## src/rtl/alu_sequencer.sv

```systemverilog
// Sequencer around an external combinational ALU with a 4x4-bit register file.
// Each command is accepted in IDLE, runs through ISSUE (ALU ops only) and WRITE,
// and is held in RESP until the consumer takes the result.
module alu_sequencer (
  input  logic       clk,
  input  logic       rst_n,
  input  logic       cmd_valid,
  output logic       cmd_ready,
  input  logic       cmd_load,
  input  logic [2:0] cmd_op,
  input  logic [1:0] cmd_rd,
  input  logic [1:0] cmd_rs,
  input  logic [1:0] cmd_rt,
  input  logic [3:0] cmd_imm,
  output logic [3:0] alu_a,
  output logic [3:0] alu_b,
  output logic [2:0] alu_op,
  input  logic [3:0] alu_s,
  output logic       res_valid,
  input  logic       res_ready,
  output logic [3:0] res_data,
  output logic [1:0] res_rd
);

  typedef enum logic [1:0] {IDLE, ISSUE, WRITE, RESP} state_e;

  state_e          state_q, state_d;
  logic [3:0][3:0] regs_q, regs_d;
  logic [3:0]      alu_a_q, alu_a_d;
  logic [3:0]      alu_b_q, alu_b_d;
  logic [2:0]      alu_op_q, alu_op_d;
  logic [1:0]      rd_q, rd_d;
  logic [3:0]      imm_q, imm_d;
  logic            load_q, load_d;
  logic [3:0]      res_data_q, res_data_d;
  logic [1:0]      res_rd_q, res_rd_d;
  logic [3:0]      wdata;

  always_ff @(posedge clk or negedge rst_n) begin
    if (!rst_n) begin
      state_q    <= IDLE;
      regs_q     <= '0;
      alu_a_q    <= '0;
      alu_b_q    <= '0;
      alu_op_q   <= '0;
      rd_q       <= '0;
      imm_q      <= '0;
      load_q     <= 1'b0;
      res_data_q <= '0;
      res_rd_q   <= '0;
    end else begin
      state_q    <= state_d;
      regs_q     <= regs_d;
      alu_a_q    <= alu_a_d;
      alu_b_q    <= alu_b_d;
      alu_op_q   <= alu_op_d;
      rd_q       <= rd_d;
      imm_q      <= imm_d;
      load_q     <= load_d;
      res_data_q <= res_data_d;
      res_rd_q   <= res_rd_d;
    end
  end

  // Operands are captured from the register file at accept, so rd==rs/rt
  // always sees the pre-write value; the register file is only written in WRITE.
  always_comb begin
    state_d    = state_q;
    regs_d     = regs_q;
    alu_a_d    = alu_a_q;
    alu_b_d    = alu_b_q;
    alu_op_d   = alu_op_q;
    rd_d       = rd_q;
    imm_d      = imm_q;
    load_d     = load_q;
    res_data_d = res_data_q;
    res_rd_d   = res_rd_q;
    wdata      = load_q ? imm_q : alu_s;

    case (state_q)
      IDLE: begin
        if (cmd_valid) begin
          rd_d   = cmd_rd;
          load_d = cmd_load;
          if (cmd_load) begin
            imm_d   = cmd_imm;
            state_d = WRITE;
          end else begin
            alu_a_d  = regs_q[cmd_rs];
            alu_b_d  = regs_q[cmd_rt];
            alu_op_d = cmd_op;
            state_d  = ISSUE;
          end
        end
      end
      ISSUE: state_d = WRITE;
      WRITE: begin
        regs_d[rd_q] = wdata;
        res_data_d   = wdata;
        res_rd_d     = rd_q;
        state_d      = RESP;
      end
      RESP: begin
        if (res_ready) state_d = IDLE;
      end
      default: state_d = IDLE;
    endcase
  end

  assign cmd_ready = (state_q == IDLE);
  assign res_valid = (state_q == RESP);
  assign alu_a     = alu_a_q;
  assign alu_b     = alu_b_q;
  assign alu_op    = alu_op_q;
  assign res_data  = res_data_q;
  assign res_rd    = res_rd_q;

endmodule

```

## config.mk

```make
export PLATFORM = asap7
export DESIGN_NAME = alu_sequencer
export DESIGN_NICKNAME = d
export VERILOG_FILES = /design/src/rtl/alu_sequencer.sv
export SDC_FILE = /design/constraint.sdc
export NUM_CORES = 1
export LEC_CHECK = 0
export ABC_AREA = 1
export BUFFER_PORTS_ARGS = -buffer_cell BUFx4_ASAP7_75t_R
export CORE_UTILIZATION = 44
export CORNER = BC
export CTS_CLUSTER_DIAMETER = 40
export CTS_CLUSTER_SIZE = 20
export DETAILED_ROUTE_END_ITERATION = 6
export GPL_ROUTABILITY_DRIVEN = 0
export PLACE_DENSITY = 0.78
export SLEW_MARGIN = 20
export SYNTH_ARGS = -nofsm -noshare
export SYNTH_HDL_FRONTEND = slang
export SYNTH_SLANG_ARGS = --single-unit
export TNS_END_PERCENT = 30
```

## constraint.sdc

```tcl
# times in ps, capacitances in fF
create_clock -name clk -period 475 [get_ports clk]
set_input_delay 71.25 -clock clk [delete_from_list [all_inputs] [get_ports clk]]
set_output_delay 71.25 -clock clk [all_outputs]
set_load 1 [all_outputs]
```

==> results list, run 1 <==
- Summed over all nets, the half-perimeter wirelength after detailed placement is 477 µm.
- The H-tree generated during clock tree synthesis spans 2 levels.
- Detailed routing inserted a total of 2389 vias.
- Aggregate global routing overflow: 0
* Commonest non-fill, non-tap cell in the layout: OAI21x1
- Cell taking the most area after synthesis: DFFASRHQNx1
- Detailed Route Iter0 Violations: 30
* Headroom to the max-slew limit: 0.723
- Share of layout cells above drive strength 1: 0.237
* Setup repair bufs after CTS: 0
* TritonCTS clock tree: done
* Fmax: 4170 MHz
- Main flop type after synthesis: DFFASRHQNx1
- Clock network latency to the later pin of the worst-skew pair: 41 ps
* Sw frac: 0.435
- Amount of wire on M3 after detailed routing: 309 µm
- Total area of multi-input combinational cells: 17.3 µm²
- The number of gates resized after CTS was 0.
* Post-Syn Instances: 265
- The setup path with the least slack is of type flop to output port.
* Cell chosen for the clock root: BUFx2
* Tightest Hold Check Type: input pin to asynchronous set/reset pin
- The worst setup path is launched from a flop.
- Dividing the detail-routed wire length by the instance count gives 1.54 µm.
- The final-report hold violation count came to 0.
* Via count of the first global-routing pass: 2231
- Top-level port count: 41
- Worst EP required: 404 ps
- In this run the power density over the cells is 17400 nW/µm².
- Diode count: 0
- Y dimension of the die: 11.1 µm
* Avg Cell Area, Syn: 0.138 µm²
* Setup TNS Final: 0 ps
- Across every metal layer, demand over resource in global routing totals 0.0662.
* Fraction of synthesized cell area taken by the top area cell type: 0.435
* # Max-Cap Violations: 0
- Wire length of the first global-routing pass: 1.06 mm
* Int Power: 433 µW
* Via-to-Cell Ratio: 5.86
- Clk pin slew, worst setup/hold paths: 32 ps
- CTS saw 42 sinks.
- Largest net degree at the start of global routing: 43
- Of the total power, registers draw 0.371.
- Buffers inserted during clock tree synthesis total 5.
* Power spent charging and discharging nets: 333 µW
* Proportion of synthesized chip area in sequential cells: 0.435
* Length of routed M4 wiring: 63 µm
- Die Area: 124 µm²
* Total number of yosys warnings: 1
- Unrepaired setup endpoints after global routing: false
- The total count of max-transition violations in the final report is 0.
- Summed over all layers, the routed wires come to 627 µm.
- Peak VDD IR: 0.00351 V
- For the pin with the worst max-slew slack, the measured transition is 88.6 ps.
- Number of port buffers: 40
- Total of flip-flops plus latches after synthesis: 42
- The final layout contains 363 nets.
* Filler cell count: 437
* Commonest cells after routing, fill and taps aside: 53 x OAI21x1, 42 x DFFASRHQNx1, 42 x TIEHIx1
- Residual DRC count: 0
- The floorplan step defined a core boundary enclosing 80.8 µm².
- Starting density of the core: 0.452
- Synth cell types: 20
- Main area contributors after synthesis: DFFASRHQNx1 44%, OAI21x1 17%, NAND2x1 7.2%
* Count of final setup violators: 0
- The clock passes through at most 2 buffers.
- The mapped netlist covers 36.6 µm².
* Growth of design area from synthesis to finish: 20.4%
* Final period demand of the worst path: 240 ps
* Cell Count, Final, Fillers Out: 408
* Biggest fanout along the worst timing path: 6
- The sequential cells in the finished layout cover a total of 15.9 µm².
- Summed over all cells, the static leakage comes to 0.0201 µW.
* Portion of total power attributed to the clock network: 0.105
- The pre-antenna-repair detailed-routing pass consisted of 2 iterations.
- In the final routing, the length of wire on M2 measures 244 µm.
- In this run the remaining antenna-violating nets after routing total 0.
- Number of buffers added to fix hold violations after cts: 0
- Including well taps, the total number of placed cells is 400.
- Die Width: 11.1 µm
- Category of the worst setup path capture point: output port
* Share of power burned in combinational logic: 0.524
* Share of the clock period used by the worst path after layout: 0.505
* Final worst clock skew: 4.33 ps
* Status: completed
- Arr. time, crit path: 169 ps
- The initialized floorplan defines 33 standard-cell rows.
- Share of async-settable or async-resettable flops after synthesis: 1.00
-- critical path: stages, from the launching register on --
cell,delay (ps)
DFFASRHQNx1,68
NAND2x2,26
INVx1,12
BUFx4,21
-- path summary, 6_finish.rpt --
path | startpoint | endpoint | slack, ps | depth (start not counted)
worst max-delay path | state_q[1] | cmd_ready | 235 | 3
worst min-delay path | rst_n | alu_b[1] | 34 | 1
worst max register to register | state_q[0] | regs_q[8] | 280 | 6
worst min register to register | res_rd[1] | res_rd[1] | 39 | 1
max in group asynchronous | rst_n | regs_q[9] | 413 | 1
min in group clk | res_ready | state_q[1] | 38 | 2
-- layer usage --
layer | part of all wire | global-route usage
M2 | 0.39 | 0.152
M3 | 0.49 | 0.130
M4 | 0.10 | 0.0281
M5 | 0.016 | 0.0132
M6 | 0 | 0
M7 | 0 | 0
-- cells in the mapped netlist, types with 2 or more instances --
cell type    number
INVx2             5
BUFx3             2
AO21x1           19
NOR2x1           19
INVx4             2
NAND2x1          30
INVx1            40
NOR2x2            2
NAND2x2          12
AOI21x1          13
AND2x2            9
OA21x2            2
OR4x1             2
OAI21x1          53
BUFx6f            3
BUFx2             7
DFFASRHQNx1      42
-- through the flow --
step / util / hold slack [ps] / setup WS (ps) / cell area [µm²] / power (µW)
finish: 0.545 / 34.1 / 235 / 44.0 / 767
floorplan: - / 36.8 / 304 / 38.4 / 616
global placement: 0.535 / 38.0 / 287 / 43.2 / 688
CTS: 0.545 / 37.9 / 235 / 44.0 / 771
global route: 0.545 / 34.7 / 230 / 44.0 / 797
detailed placement: 0.535 / 38.2 / 285 / 43.2 / 693
-- registers in the layout, summed over array words and instances, names as in the netlist --
signal    count
regs_q       16
alu_a         4
alu_b         4
imm_q         4
res_data      4
alu_op        3
rd_q          2
res_rd        2
state_q       2
load_q        1
-- power groups by stage --
stage	Clock, µW	Combinational, µW	Sequential [µW]
after CTS	81.8	404	285
final	80.6	402	284
after detailed placement	0	403	290
after global placement	0	399	289
after floorplan	0	338	278
after global routing	85.3	423	289
-- cell families (layout without fill, tap and decap cells) --
family	Yosys count	after routing	share of synthesized area
AO/OA/AOI/OAI	87	87	0.262
buffers and inverters	59	95	0.0913
flip-flops	42	42	0.435
other	1	42	0.00120
AND/OR/NAND/NOR	76	76	0.211
-- final cells by class --
type                            instances  share of cell area
Multi-Input combinational cell        163               0.392
Sequential cell                        42               0.362
Timing Repair Buffer                   40              0.0927
Inverter                               47              0.0503
Tap cell                               66              0.0437
Tie cell                               42              0.0417
Clock buffer                            6              0.0136
Clock inverter                          2             0.00430
No activity file was read; power rests on OpenSTA's default activity.
==> inputs of run 2 (changes only) <==
==> constraint.sdc (replaced) <==
# times in ps, capacitances in fF
create_clock -name clk -period 240 [get_ports clk]
set_input_delay 36 -clock clk [delete_from_list [all_inputs] [get_ports clk]]
set_output_delay 36 -clock clk [all_outputs]
set_load 1 [all_outputs]
==> results list, run 2 (synthesis results as in run 1) <==
* Status: completed
* Number of nets in the layout: 364 (+0.28%)
- Number of H-tree levels: 2 (unchanged)
- The vias per cell is 5.70 (-2.6%).
- First-pass detailed-route iteration total: 2 (unchanged)
- More flip-flops sit in one register than any other, and that register is regs_q.
- The fraction of final layout cells with drive strength greater than 1 was 0.239 (+0.00222).
- Number of buffers added to fix hold violations after cts: 0 (unchanged)
- Detailed Route Iter0 Violations: 54 (+80%)
- The clock insertion delay at the later pin of the skew report is 41 ps (about the same).
- Num CTS Buffers: 5 (unchanged)
* Unrepaired setup endpoints after global routing: false
- The global-route usage over all layers came to 0.0664 (+0.000223).
- The overall routed net length was 607 µm (-3.2%).
* Via count of the first global-routing pass: 2327 (+4.3%)
* Commonest cells after routing, fill and taps aside: 53 x OAI21x1, 42 x DFFASRHQNx1, 42 x TIEHIx1
- Cell class contributing the biggest share of worst-path delay: flip-flops
- Int Power: 863 µW (+99%)
- The critical path is of the flop to output port type.
- The setup slack after placement came to 53.5 ps (-231 ps).
- Y dimension of the die: 11.1 µm (unchanged)
- The signal on the critical path passes through NAND2x2 > INVx1 > BUFx4.
- Final period demand of the worst path: 202 ps
* Wire length of the first global-routing pass: 1.07 mm (+0.66%)
- The largest incremental delay on the critical path was 67 ps (about the same).
* Number of pins exceeding their max-slew limit in the final report: 0 (unchanged)
* Max stage delay cell, worst path: DFFASRHQNx1
* Peak VDD IR: 0.00746 V (+110%)
* Number of rows created at floorplan: 33 (unchanged)
- The pin count of the biggest net entering global routing is 43 (unchanged).
- The part of the power in registers is 0.361 (-0.010).
- The total clock sinks is 42 (unchanged).
* Die Area: 124 µm² (unchanged)
- Pleak: 0.0202 µW (+0.25%)
- Filler cell count: 420 (-3.9%)
* Max reg flops: 16 (unchanged)
* Final ANT Viol Nets: 0 (unchanged)
* Commonest non-fill, non-tap cell in the layout: OAI21x1
- Cell chosen for the clock root: BUFx2
- Diode count: 0 (unchanged)
- The worst setup path is launched from a flop.
- Number of port buffers: 40 (unchanged)
* # Max-Cap Violations: 0 (unchanged)
- The worst max-slew margin expressed relative to the limit was 0.715 (-0.00838).
- Via total after detailed routing: 2333 (-2.3%)
- Tightest Hold Check Type: input pin to asynchronous set/reset pin
- Max Buffers Root-to-Sink: 2 (unchanged)
- The wire length on M4 came to 57 µm (-9.5%).
* Wire length on M2: 231 µm (-5.3%)
- TritonCTS built the clock tree.
- Top-level port count: 41 (unchanged)
- The routed length per placed instance is 1.48 µm (-3.4%).
* Growth of design area from synthesis to finish: 20.6%
- The post-cts resize count was 0 (unchanged).
- Portion of total power attributed to the clock network: 0.102 (-0.003)
- Number of buffers and inverters on the critical path: 2 (unchanged)
* Final worst clock skew: 4.02 ps (-0.317 ps)
- The switching power is 650 µW (+95%).
* Fmax: 4950 MHz
- The combinational group share of total power is 0.536 (+0.012).
- Category of the worst setup path capture point: output port
* Biggest fanout along the worst timing path: 6 (unchanged)
- The transition time at the pin with the least slew margin is 91.2 ps (+2.68 ps).
- The sum of M3 wire segment lengths after detailed routing came to 306 µm (-0.97%).
* Power density normalized to cell area: 34300 nW/µm² (+97%)
* HPWL after DPL: 489 µm (+2.5%)
* Setup repair bufs after CTS: 0 (unchanged)
* Area inside the core boundary: 80.8 µm² (unchanged)
* Arr. time, crit path: 166 ps (-3 ps)
- Starting density of the core: 0.452 (unchanged)
- The minimum setup slack in the final design came to 38.1 ps (-197 ps).
* Aggregate global routing overflow: 0 (unchanged)
- The final-report hold violation count was 0 (unchanged).
- The fraction of power spent switching nets came to 0.430 (-0.00505).
- Share of the clock period used by the worst path after layout: 0.841
- The final sum of negative setup slack is 0 ps (unchanged).
- Worst slack on hold paths: 2.41 ps (-31.7 ps)
- Clk pin slew, worst setup/hold paths: 29 ps (-3 ps)
- Worst EP required: 204 ps (-200 ps)
* Die Width: 11.1 µm (unchanged)
* Residual DRC count: 0 (unchanged)
* Count of final setup violators: 0 (unchanged)
[run 2: changes by cell type in the layout (fill, tap and decap cells not counted)]
cell | previous run | this run
BUFx2 | 5 | 6
INVx4 | 3 | 2
BUFx3 | 0 | 1
[run 2: per-layer routing]
layer	global-route usage	share of wire
M5	0.0156	0.018
M3	0.135	0.50
M2	0.148	0.38
M4	0.0255	0.094
M6	0	0
M7	0	0
[run 2: cell type report]
cell class                 instances  area (µm²)  area share
timing repair buffer              41        4.17      0.0945
tap                               66        1.92      0.0436
multi-input combinational        163        17.3       0.391
clock inverter                     1       0.102     0.00231
tie                               42        1.84      0.0417
sequential                        42        15.9       0.361
clock buffer                       7       0.671      0.0152
inverter                          47        2.22      0.0502
[run 2: final timing paths]
path	from	endpoint	slack, ps	cells after the start
min reg2reg	alu_op[2]	alu_op[2]	38	1
max	state_q[1]	cmd_ready	38	3
max in group asynchronous	rst_n	imm_q[0]	213	1
min	rst_n	alu_b[1]	2	1
max reg2reg	state_q[0]	regs_q[8]	48	6
min in group clk	res_ready	state_q[1]	4	2
[run 2: power by group through the flow]
| stage | Sequential [µW] | Combinational [µW] | Clock (µW) |
|---|---|---|---|
| 2_1_floorplan | 550 | 670 | 0 |
| 3_3_place_gp | 556 | 807 | 0 |
| 3_5_place_dp | 558 | 817 | 0 |
| 4_1_cts | 548 | 820 | 157 |
| 5_1_grt | 555 | 859 | 165 |
| 6_report | 547 | 812 | 155 |
[run 2: through the flow]
stage	instance area [µm²]	util	std cells	power (µW)
3_3_place_gp	43.3	0.536	401	1360
4_1_cts	44.1	0.546	409	1520
5_1_grt	44.1	0.546	409	1580
2_1_floorplan	38.4	-	306	1220
6_report	44.1	0.546	409	1510
3_5_place_dp	43.3	0.536	401	1380
